===== src/rtl/tp_skid_if.sv =====
// Bundle-side signals of the two-entry skid buffer, grouped for the upstream
// latch / downstream stage (master) and the buffer itself (slave).
interface tp_skid_if;
  logic [319:0] in;
  logic         flush;
  logic         ds_stall;
  logic         stall;
  logic [319:0] out;
  logic         out_v;
  logic [15:0]  stall_cnt;
  logic [1:0]   dbg_count;

  modport master (
    output in, flush, ds_stall,
    input  stall, out, out_v, stall_cnt, dbg_count
  );

  modport slave (
    input  in, flush, ds_stall,
    output stall, out, out_v, stall_cnt, dbg_count
  );
endinterface


===== src/rtl/tp_skid.sv =====
// Two-entry skid buffer behind a pipeline latch: registered stall upstream,
// in-order head entry downstream, full flush and a saturating stall counter.
module tp_skid (
  input  logic       clk,
  input  logic       rst,
  tp_skid_if.slave   bus
);
  // Handshake: an input bundle transfers on an edge where in[0]=1, stall=0 and
  // flush=0; the head transfers on an edge where out_v=1, ds_stall=0, flush=0.
  logic [319:0] e0, e1;
  logic         rd_ptr, wr_ptr;
  logic [1:0]   count;
  logic [15:0]  stall_cnt_q;

  logic         stall_w, out_v_w, enq, deq;
  logic [319:0] head;

  always_comb begin
    stall_w = (count == 2'd2);
    out_v_w = (count != 2'd0);
    enq     = bus.in[0] & ~stall_w & ~bus.flush;
    deq     = out_v_w & ~bus.ds_stall & ~bus.flush;
    head    = rd_ptr ? e1 : e0;
  end

  assign bus.stall     = stall_w;
  assign bus.out_v     = out_v_w;
  assign bus.out       = {head[319:1], out_v_w};
  assign bus.stall_cnt = stall_cnt_q;
  assign bus.dbg_count = count;

  always_ff @(posedge clk) begin
    if (rst) begin
      e0          <= '0;
      e1          <= '0;
      rd_ptr      <= 1'b0;
      wr_ptr      <= 1'b0;
      count       <= 2'd0;
      stall_cnt_q <= 16'd0;
    end else begin
      // Stall is counted on the edge regardless of a concurrent flush.
      if (stall_w && stall_cnt_q != 16'hFFFF)
        stall_cnt_q <= stall_cnt_q + 16'd1;

      if (bus.flush) begin
        rd_ptr <= 1'b0;
        wr_ptr <= 1'b0;
        count  <= 2'd0;
      end else begin
        if (enq) begin
          if (wr_ptr) e1 <= bus.in;
          else        e0 <= bus.in;
          wr_ptr <= ~wr_ptr;
        end
        if (deq)
          rd_ptr <= ~rd_ptr;
        if (enq && !deq)
          count <= count + 2'd1;
        else if (deq && !enq)
          count <= count - 2'd1;
      end
    end
  end
endmodule


===== src/flat_wrapper.sv =====
// flat-port wrapper written by rule: the top's interface ports become plain ports
module tp_skid_flat 
  (clk, rst, bus_in, bus_flush, bus_ds_stall, bus_stall, bus_out, bus_out_v, bus_stall_cnt, bus_dbg_count);
  tp_skid_if bus_i ();
  input  logic clk;
  input  logic rst;
  input wire logic [$bits(bus_i.in)-1:0] bus_in;
  input wire logic [$bits(bus_i.flush)-1:0] bus_flush;
  input wire logic [$bits(bus_i.ds_stall)-1:0] bus_ds_stall;
  output wire logic [$bits(bus_i.stall)-1:0] bus_stall;
  output wire logic [$bits(bus_i.out)-1:0] bus_out;
  output wire logic [$bits(bus_i.out_v)-1:0] bus_out_v;
  output wire logic [$bits(bus_i.stall_cnt)-1:0] bus_stall_cnt;
  output wire logic [$bits(bus_i.dbg_count)-1:0] bus_dbg_count;
  assign bus_i.in = bus_in;
  assign bus_i.flush = bus_flush;
  assign bus_i.ds_stall = bus_ds_stall;
  assign bus_stall = bus_i.stall;
  assign bus_out = bus_i.out;
  assign bus_out_v = bus_i.out_v;
  assign bus_stall_cnt = bus_i.stall_cnt;
  assign bus_dbg_count = bus_i.dbg_count;
  tp_skid u_core (.clk(clk), .rst(rst), .bus(bus_i));
endmodule

===== config.mk =====
export PLATFORM = ihp-sg13g2
export DESIGN_NAME = tp_skid_flat
export DESIGN_NICKNAME = d
export VERILOG_FILES = /design/src/rtl/tp_skid_if.sv /design/src/rtl/tp_skid.sv /design/src/flat_wrapper.sv
export SDC_FILE = /design/constraint.sdc
export NUM_CORES = 1
export LEC_CHECK = 0
export BUFFER_PORTS_ARGS = -buffer_cell sg13g2_buf_1
export CORE_MARGIN = 20
export CORE_UTILIZATION = 45
export CTS_BUF_LIST = sg13g2_buf_16
export DETAILED_ROUTE_END_ITERATION = 12
export PLACE_DENSITY = 0.73
export SETUP_SLACK_MARGIN = 0.15
export SLEW_MARGIN = 20
export SYNTH_ARGS = -nofsm -noshare
export SYNTH_HDL_FRONTEND = slang
export SYNTH_SLANG_ARGS = --single-unit

===== constraint.sdc =====
create_clock -name clk -period 2.1 [get_ports clk]
set_clock_uncertainty 0.1 [all_clocks]
set_input_delay 0.42 -clock clk [delete_from_list [all_inputs] [get_ports clk]]
set_output_delay 0.42 -clock clk [all_outputs]
set_load 0.02 [all_outputs]

# After elaboration in Yosys (flattened, before gate mapping)
# Cells that the tools add are included.
[op_classes] n_mux=3 add_sub_neg=3 n_eq_ne=2 bitwise=9 reduce_logical=10
[op_table] operator="two-way mux 320 bit" n=1
[op_table] operator="adder 16 x 1 -> 16 bit (second input constant)" n=1
[op_table] operator="inequality test 16 bit (second input constant)" n=1
[op_table] operator="AND reduction 3 bit" n=2
[op_table] operator="NOT 1 bit" n=5
[op_table] operator="AND 1 bit" n=4
[op_table] operator="two-way mux 2 bit" n=2
[op_table] operator="nonzero test 2 bit" n=2
[op_table] operator="logical AND 1 bit" n=3
[op_table] operator="adder 2 x 1 -> 2 bit (second input constant)" n=1
[op_table] operator="equality test 2 bit (second input constant)" n=1
[op_table] operator="zero test 1 bit" n=2
[op_table] operator="OR reduction 2 bit" n=1
[op_table] operator="subtractor 2 x 1 -> 2 bit (second input constant)" n=1
[totals] input_bits=324 regBits=660

# Depth between registers and ports, before layout
# Gate-level depths: netlist of the first run.
[logic_depth] depth_word=8 depth_mapped=10 mapped_depth_nobuf=5

# Worst setup path after synthesis of the first run
# Ideal clock, no wire load.
[synth_path] path_type="in2reg" start="input port bus_in[0]" end="register u_core.e0[100]" path_buffers=4 t_arrival_ps=1127 path_slack_ps=747 setup_ps=126 t_required_ps=1874 cell_stages=8 path_cell_list="buf_4 inv_1 or4_1 buf_8 buf_8 buf_4 nand2_1 a21oi_1"
[synth_via] elab_chain_cells=3
[synth_rtl] element="start, declared" line="flat_wrapper.sv:7" source="input wire logic [$bits(bus_i.in)-1:0] bus_in;"
[synth_rtl] element="AND 1 bit (2 in a row)" line="tp_skid.sv:21" source="enq = bus.in[0] & ~stall_w & ~bus.flush;"
[synth_rtl] element="AND reduction 3 bit (no line)"
[synth_rtl] element="end signal, assigned" line="tp_skid.sv:52" source="else e0 <= bus.in;"
[synth_rtl] element="end, declared" line="tp_skid.sv:10" source="logic [319:0] e0, e1;"
# No other way between the ends.
# A chain may end at the register's enable or synchronous reset.

# Worst setup path in the final report of the first run
[layout_path] start="register u_core.rd_ptr" end="output port bus_out[172]"
[layout_via] elab_chain_cells=1
[layout_rtl] element="start, declared" line="tp_skid.sv:11" source="logic rd_ptr, wr_ptr;"
[layout_rtl] element="start signal, assigned" line="tp_skid.sv:56" source="rd_ptr <= ~rd_ptr;"
[layout_rtl] element="two-way mux 320 bit" line="tp_skid.sv:23" source="head = rd_ptr ? e1 : e0;"
[layout_rtl] element="end, declared" line="flat_wrapper.sv:11" source="output wire logic [$bits(bus_i.out)-1:0] bus_out;"
# No other way between the ends.

==> impl_metrics.toml, run 1 <==
[power_and_ir_drop]
p_leak_nw = 3790
peakVddDrop_uv = 8980
fin_total_pwr_mw = 31.1
p_per_area_mw_per_mm2 = 427

[yosys]
ys_top_cells_by_area = "dfrbpq_1 55%, nand2_1 16%, a21oi_1 10%"
yosysTopAreaCell = "dfrbpq_1"
synth-compound-area-share_pct = 10.3
avgSynthCellArea_um2 = 17.8
syn-cell-area_mm2 = 0.0581
synth_mux_area_share_pct = 10.1
synth_comb_area_leader = "simple AND/OR/NAND/NOR gates"
ys_warn_count = 1
seq_area_frac_synth_pct = 55.5
yosys.area_share.simple_pct = 17.1
ys_seq_elements = 658
synth_cell_type_count = 34
yosys.area.top_type_share_pct = 55.5
synth_xor_area_share_pct = 0.0500
synthCells = 3271

[clocking]
insertion_delay_ns = 0.35
hold_buffers = 0
clock-sinks = 658
clkTransAtPathRegs_ns = 0.03
htree_levels = 4
root_buffer = "buf_16"
cts_buffers = 100
cts.path.max_buffers = 3
cts_tree = "done"

[layout]
area_growth_pct = 25.3
antenna_cells = 0
layout-drive-gt1-share_pct = 4.72
fin_util_pct = 57.0
instances_no_fill = 4875
fin_nets = 5187
layout_commonest_cell = "nand2_1"
mostFrequentLayoutCells = "1282 x nand2_1, 999 x buf_1, 658 x tiehi, 657 x dfrbpq_1, 651 x a21oi_1"

[global_routing]
grtUsageTotal_pct = 10.9
overflow = 0
grt_pass1_vias = 27300
grt_start_max_net_pins = 17
grt_pass1_wl_um = 204000
antenna_found_initial = 0

[timing]
max_freq_ghz = 0.550
period_needed_ns = 1.82
rsz0062_at_grt = "true"
drv_slew = 0
hold_violations = 0
holdWs_ns = 0.146
period_share_pct = 86.5
worst_pin_slew_ns = 0.337
report.final.setup_viol = 0
slew_headroom_pct = 86.6
drv_fanout = 1
fin_ws_ns = 0.283

[worst_setup_path]
rr_worst_depth = 8
timing.rr.end = "u_core.e1[225]"
crit_fanout = 8
worstPathRequired_ns = 1.58
end_kind = "primary output"
crit_arrival_ns = 1.30
crit_top_cell = "buf_4"
reg2reg_from = "u_core.bus.dbg_count[0]"
cp_slowest_stage_delay_ns = 0.22
path_cells = "buf_8 -> buf_4 -> buf_4 -> mux2_1 -> buf_1"
crit_type = "reg2out"
cp_slowest_cell = "dfrbpq_2"
critPathLaunchType = "flop"
r2r_slack_ns = 0.40

[drt]
vias_per_cell = 5.48
drc = 0
routedWlPerCell_um = 28.1
wl_metal3_um = 59100
routed_wl_um = 137000
wl_metal2_um = 73200
dr.pass1.iters = 5
vias = 26700
wl_metal4_um = 4380
first_iter_violations = 1464
antenna_left = 0

[floorplan]
die_y_um = 399
chipWidth_um = 399
core-area_mm2 = 0.128
start_util_pct = 45.5
ioPinCount = 664
nWellTaps = 0
die_area_mm2 = 0.159
num_rows = 94

[min_path]
holdPathStages = 3
hp-class = "in2reg"
hold_start = "bus_in[196]"
holdPathEnd = "u_core.e0[196]"

[place]
port_buffers = 663
gp_congestion = 0.607
place_inst = 4761
pre_cts_slack_ns = -0.0153
dp_hpwl_um = 110000

[outcome]
violations = "max-fanout violations"
status = "finished with violations"

[flow_run]
cap_violations = 0
==> power breakdown <==
group,total [mW],switching (mW),internal (mW)
Combinational,1.77,1.16,0.608
Sequential,17.6,0.113,17.4
Clock,11.8,3.88,7.87
==> kinds of logic (layout without fill, tap and decap cells) <==
group	after synthesis	after routing
simple gates	1343	1343
compound gates	660	660
flops	658	658
mux	323	323
buf+inv	284	1231
xor+xnor	2	2
other cells	1	658
==> final cells by class <==
class,instances,area [µm²]
clock buffers,114,5170
fillers,6879,54800
inverters,10,68.9
multi-input cells,2328,21800
flip-flops and latches,658,32200
tie cells,658,4780
repair buffers,1107,8700
==> state kept, by name, summed over array words and instances, names as in the netlist <==
register	count
u_core.wr_ptr	1
u_core.e1	319
u_core.e0	319
u_core.bus.dbg_count	2
u_core.bus.stall_cnt	16
u_core.rd_ptr	1
==> synthesized netlist by cell type <==
cell type	n
inv_2	1
nand2_1	1282
buf_8	84
nor2_1	13
nand2b_1	2
buf_2	27
nor3_1	11
or2_1	1
or3_1	1
and4_1	1
nor2b_1	7
nand4_1	6
mux2_1	323
nand2b_2	1
or4_1	2
and2_1	2
nor2_2	1
inv_8	1
buf_16	1
nor4_1	3
a21oi_1	651
a21o_1	1
inv_1	8
xnor2_1	1
nand3_1	4
nor4_2	3
dfrbpq_1	658
o21ai_1	6
xor2_1	1
a221oi_1	2
tiehi	1
and3_1	3
buf_4	72
buf_1	90
==> per-layer routing <==
layer | part of all wire, % | GRT usage [%] | vias up
Metal4 | 3.2 | 0.203 | 2
Metal3 | 43 | 16.8 | 574
Metal2 | 54 | 27.7 | 12300
Metal5 | 0.037 | 0 | -
Metal1 | - | - | 13900
==> worst max-delay path by stage <==
stage / from / to / slack (ns)
floorplan: bus_in[0] / u_core.e0[100] / 0.75
global placement: bus_in[0] / u_core.e1[250] / 0.03
detailed placement: bus_in[0] / u_core.e0[97] / -0.02
CTS: u_core.rd_ptr / bus_out[8] / 0.16
global route: u_core.rd_ptr / bus_out[292] / 0.13
finish: u_core.rd_ptr / bus_out[172] / 0.28
==> through the flow <==
stage / instance area [µm²] / TNS, ns
floorplan: 62900 / 0
global placement: 67300 / 0
detailed placement: 67300 / -0.0153
CTS: 72600 / 0
global route: 72800 / 0
finish: 72800 / 0
==> worst max-delay path: cells and delay by family (launching register included) <==
kind     cells  cell delay (ns)
flops        1             0.22
mux          1             0.21
buf+inv      4             0.52
==> repair_timing <==
action                                  CTS  global route
endpoints found under the setup margin  224           174
setup buffers                             0             0
resized for setup                        41            39
endpoints found under the hold margin     0             0
gates cloned                              0             0
Power figures use the tool's default switching activity.
==> inputs of run 2 (changes only) <==
--- a/config.mk
+++ b/config.mk
@@ -6,6 +6,7 @@
 export NUM_CORES = 1
 export LEC_CHECK = 0
 export BUFFER_PORTS_ARGS = -buffer_cell sg13g2_buf_1
+export CORE_ASPECT_RATIO = 1.25
 export CORE_MARGIN = 20
 export CORE_UTILIZATION = 45
 export CTS_BUF_LIST = sg13g2_buf_16
==> run 2 against run 1 <==
Effect of this change:
- the run still ends with max-fanout violations unresolved
- hold slack better by 0.0015 ns
- largest cell class unchanged
- die area is 0.11% higher
- critical path type unchanged
- cell area is 1.4% higher
==> impl_metrics.toml, run 2 (synthesized netlist as in run 1, its figures left out) <==
[power_and_ir_drop]
fin_total_pwr_mw = 31.2
p_leak_nw = 3770
peakVddDrop_uv = 10200
p_per_area_mw_per_mm2 = 423

[clocking]
cts_tree = "done"
cts_buffers = 100
insertion_delay_ns = 0.35
clkTransAtPathRegs_ns = 0.03
hold_buffers = 0
htree_levels = 4
root_buffer = "buf_16"
cts.path.max_buffers = 3
clock-sinks = 658

[floorplan]
start_util_pct = 45.6
num_rows = 105
die_area_mm2 = 0.160
core-area_mm2 = 0.127
chipWidth_um = 361
die_y_um = 442
ioPinCount = 664
nWellTaps = 0

[global_routing]
grt_pass1_vias = 27300
grt_pass1_wl_um = 207000
overflow = 0
grt_start_max_net_pins = 17
antenna_found_initial = 3
grtUsageTotal_pct = 11.1

[layout]
fin_nets = 5188
layout_commonest_cell = "nand2_1"
area_growth_pct = 26.9
antenna_cells = 0
nFillCells = 6783
layout-drive-gt1-share_pct = 7.59
mostFrequentLayoutCells = "1282 x nand2_1, 875 x buf_1, 658 x tiehi, 657 x dfrbpq_1, 651 x a21oi_1"

[timing]
period_needed_ns = 1.85
drv_fanout = 1
worst_pin_slew_ns = 0.306
hold_violations = 0
drv_slew = 0
period_share_pct = 88.0
slew_headroom_pct = 87.8
report.final.setup_viol = 0
max_freq_ghz = 0.541
rsz0062_at_grt = "true"
tns_ns = 0

[worst_setup_path]
worstPathRequired_ns = 1.58
crit_fanout = 8
crit_arrival_ns = 1.33
end_kind = "primary output"
crit_type = "reg2out"
critPathLaunchType = "flop"

[drt]
vias = 26900
antenna_left = 0
first_iter_violations = 1441
vias_per_cell = 5.51
dr.pass1.iters = 5
drc = 0
routed_wl_um = 140000
routedWlPerCell_um = 28.7

[flow_run]
cap_violations = 0

[place]
dp_hpwl_um = 113000
gp_congestion = 0.628
port_buffers = 663

[outcome]
status = "finished with violations"
violations = "max-fanout violations"

[min_path]
hp-class = "in2reg"
==> run 2: cell types whose count changed in the layout (fill, tap and decap cells not counted), sizes merged <==
cell	previous run	this run
buf	1221	1222
==> run 2: critical path: stages, from the launching register on <==
cell	delay, ns
dfrbpq_2	0.28
buf_8	0.14
buf_1	0.13
buf_8	0.12
mux2_1	0.18
buf_1	0.13
==> run 2: worst paths after layout <==
| check | cells after the start | from | slack, ns | to |
|---|---|---|---|---|
| max | 5 | u_core.rd_ptr | 0.25 | bus_out[281] |
| min | 3 | bus_in[194] | 0.15 | u_core.e0[194] |
| max reg2reg | 9 | u_core.bus.dbg_count[0] | 0.36 | u_core.e0[75] |
| min reg2reg | 2 | u_core.e0[195] | 0.19 | u_core.e0[195] |
==> run 2: power breakdown <==
group | internal, mW | switching, mW
Combinational | 0.667 | 1.18
Clock | 7.87 | 3.92
Sequential | 17.4 | 0.116
==> run 2: routing by layer <==
metal | share of wire [%] | routed length (µm) | vias to the layer above | GRT usage [%]
Metal3 | 44 | 62100 | 546 | 17.6
Metal5 | 0.034 | 48 | - | 0
Metal2 | 53 | 74100 | 12400 | 27.6
Metal4 | 2.8 | 3880 | 8 | 0.276
Metal1 | - | - | 13900 | -
==> run 2: repair_timing <==
item,4_1_cts,5_1_grt
resized for setup,67,126
setup buffers,3,5
endpoints found under the setup margin,291,189
hold endpoints to repair,0,0
==> run 2: area by class of cell <==
| type | instances | area, µm² | area share [%] |
|---|---|---|---|
| flip-flops and latches | 658 | 32200 | 43.7 |
| repair buffers | 1108 | 9660 | 13.1 |
| tie cells | 658 | 4780 | 6.47 |
| inverters | 10 | 68.9 | 0.0935 |
| clock buffers | 114 | 5170 | 7.01 |
| multi-input cells | 2328 | 21800 | 29.6 |
==> run 2: metrics by stage <==
step / area [µm²] / util (%) / instances / hold slack (ns) / worst slack (ns)
finish: 73800 / 57.9 / 4876 / 0.148 / 0.252
global route: 73800 / 57.9 / 4876 / 0.0575 / 0.103
floorplan: 62900 / - / 3928 / 0.177 / 0.747
detailed placement: 67600 / 53.1 / 4754 / 0.187 / -0.0585
global placement: 67600 / 53.1 / 4751 / 0.182 / 0.128
CTS: 73100 / 57.3 / 4871 / 0.0556 / 0.0927
==> inputs of run 3 (changes only) <==
==> constraint.sdc (replaced) <==
create_clock -name clk -period 2.1 [get_ports clk]
set_clock_uncertainty 0.1 [all_clocks]
set_input_delay 0.42 -clock clk [delete_from_list [all_inputs] [get_ports clk]]
set_output_delay 0.42 -clock clk [all_outputs]
set_load 0.1 [all_outputs]
==> run 3 against run 2 <==
Effect of this change:
- the run still ends with max-fanout violations unresolved
- sequential share of layout area fell by 2.0 points
- clock power hardly changed
- routed wire length rose by 1.7%
- largest cell class unchanged
- critical endpoint is now bus_out[127]
- fmax grew 0.60%
- combinational power is 63% higher
==> impl_metrics.toml, run 3 (synthesized netlist as in run 1, its figures left out) <==
[outcome]
status = "finished with violations"
violations = "max-fanout violations"

[global_routing]
grt_pass1_vias = 27200
antenna_found_initial = 3
grt_pass1_wl_um = 210000
grtUsageTotal_pct = 11.4
grt_start_max_net_pins = 17
overflow = 0

[timing]
worst_pin_slew_ns = 0.501
period_share_pct = 87.5
tns_ns = 0
drv_fanout = 1
hold_violations = 0
report.final.setup_viol = 0
max_freq_ghz = 0.544
slew_headroom_pct = 80.0
rsz0062_at_grt = "false"
drv_slew = 0
period_needed_ns = 1.84
fin_ws_ns = 0.263

[worst_setup_path]
crit_type = "reg2out"
reg2reg_from = "u_core.bus.dbg_count[0]"
crit_fanout = 8
crit_top_cell = "buf_8"
critPathBufInv = 4
crit_family = "buffers and inverters"
setup.worst_path.start = "u_core.rd_ptr"
critPathLaunchType = "flop"
cp_slowest_cell = "mux2_1"
cp_slowest_stage_delay_ns = 0.24
worstPathRequired_ns = 1.58
crit_arrival_ns = 1.32
path_cells = "buf_8 -> buf_8 -> buf_1 -> mux2_1 -> buf_4"
end_kind = "primary output"

[clocking]
insertion_delay_ns = 0.35
cts_buffers = 100
clock-sinks = 658
cts.path.max_buffers = 3
cts_tree = "done"
root_buffer = "buf_16"
clkTransAtPathRegs_ns = 0.03
hold_buffers = 0
htree_levels = 4

[floorplan]
die_area_mm2 = 0.160
core-area_mm2 = 0.127
chipWidth_um = 361
nWellTaps = 0
ioPinCount = 664
num_rows = 105
die_y_um = 442
start_util_pct = 45.6

[min_path]
hp-class = "in2reg"
hold_start = "bus_in[219]"

[power_and_ir_drop]
switching_share_pct = 18.7
combPwrFrac_pct = 9.3
p_leak_nw = 3720
power.share.clock_pct = 36.4
seqPwrFrac_pct = 54.3
p_per_area_mw_per_mm2 = 418
p_sw_mw = 6.03
peakVddDrop_uv = 27300
p_int_mw = 26.3

[place]
gp_congestion = 0.621
port_buffers = 663
pre_cts_slack_ns = 0.140
post_dp_cell_area_mm2 = 0.0718
place_inst = 4759
dp_hpwl_um = 116000

[flow_run]
cap_violations = 0

[layout]
instances_no_fill = 4874
layout-drive-gt1-share_pct = 11.3
layout_commonest_cell = "nand2_1"
mostFrequentLayoutCells = "1282 x nand2_1, 680 x buf_1, 658 x tiehi, 656 x dfrbpq_1, 651 x a21oi_1"
area_growth_pct = 33.0
fin_nets = 5186
finish.instance_area_mm2 = 0.0773
antenna_cells = 0

[drt]
antenna_left = 0
vias_per_cell = 5.47
dr.pass1.iters = 5
routed_wl_um = 142000
vias = 26700
drc = 0
routedWlPerCell_um = 29.2
first_iter_violations = 1641
-- run 3: metal layers --
| layer | vias up | wire length [µm] | track usage, % |
|---|---|---|---|
| Metal3 | 555 | 62500 | 17.9 |
| Metal4 | 12 | 4300 | 0.208 |
| Metal5 | - | 231 | 0.0488 |
| Metal1 | 13900 | - | - |
| Metal2 | 12200 | 75400 | 28.3 |
-- run 3: path summary, 6_finish.rpt --
kind,endpoint,slack (ns),depth (start not counted)
worst max-delay path,bus_out[127],0.26,5
worst min-delay path,u_core.e0[219],0.15,3
worst min register to register,u_core.e0[251],0.19,2
worst max register to register,u_core.e0[239],0.36,9
-- run 3: stage by stage --
| stage | power [mW] | utilization [%] | hold WS (ns) |
|---|---|---|---|
| after floorplan | 19.6 | - | 0.177 |
| after global placement | 20.6 | 56.3 | 0.182 |
| after detailed placement | 20.7 | 56.3 | 0.187 |
| final | 32.3 | 60.6 | 0.151 |
| after global routing | 33.0 | 60.6 | 0.0514 |
| after CTS | 32.4 | 60.5 | 0.0548 |
-- run 3: area by class of cell --
type	count	area [µm²]
sequential	658	32200
inverter	10	68.9
tie	658	4780
clock buffer	114	5170
multi-input combinational	2328	21800
fill	6394	50200
timing repair buffer	1106	13200
-- run 3: repair_timing --
item,in CTS,in global routing
setup endpoints to repair,225,116
setup buffers,0,1
gates resized for setup,49,26
-- run 3: tightest hold or removal path, stage by stage --
cell	delay, ns
buf_1	0.06
nand2_1	0.03
a21oi_1	0.05
-- run 3: power by group through the flow --
stage                     clock, mW  sequential (mW)  combinational [mW]
after floorplan                   0             17.7                1.93
after global placement            0             17.7                2.95
after detailed placement          0             17.7                2.97
after CTS                      11.8             17.6                2.99
after global routing           12.3             17.6                3.20
final                          11.8             17.6                3.02
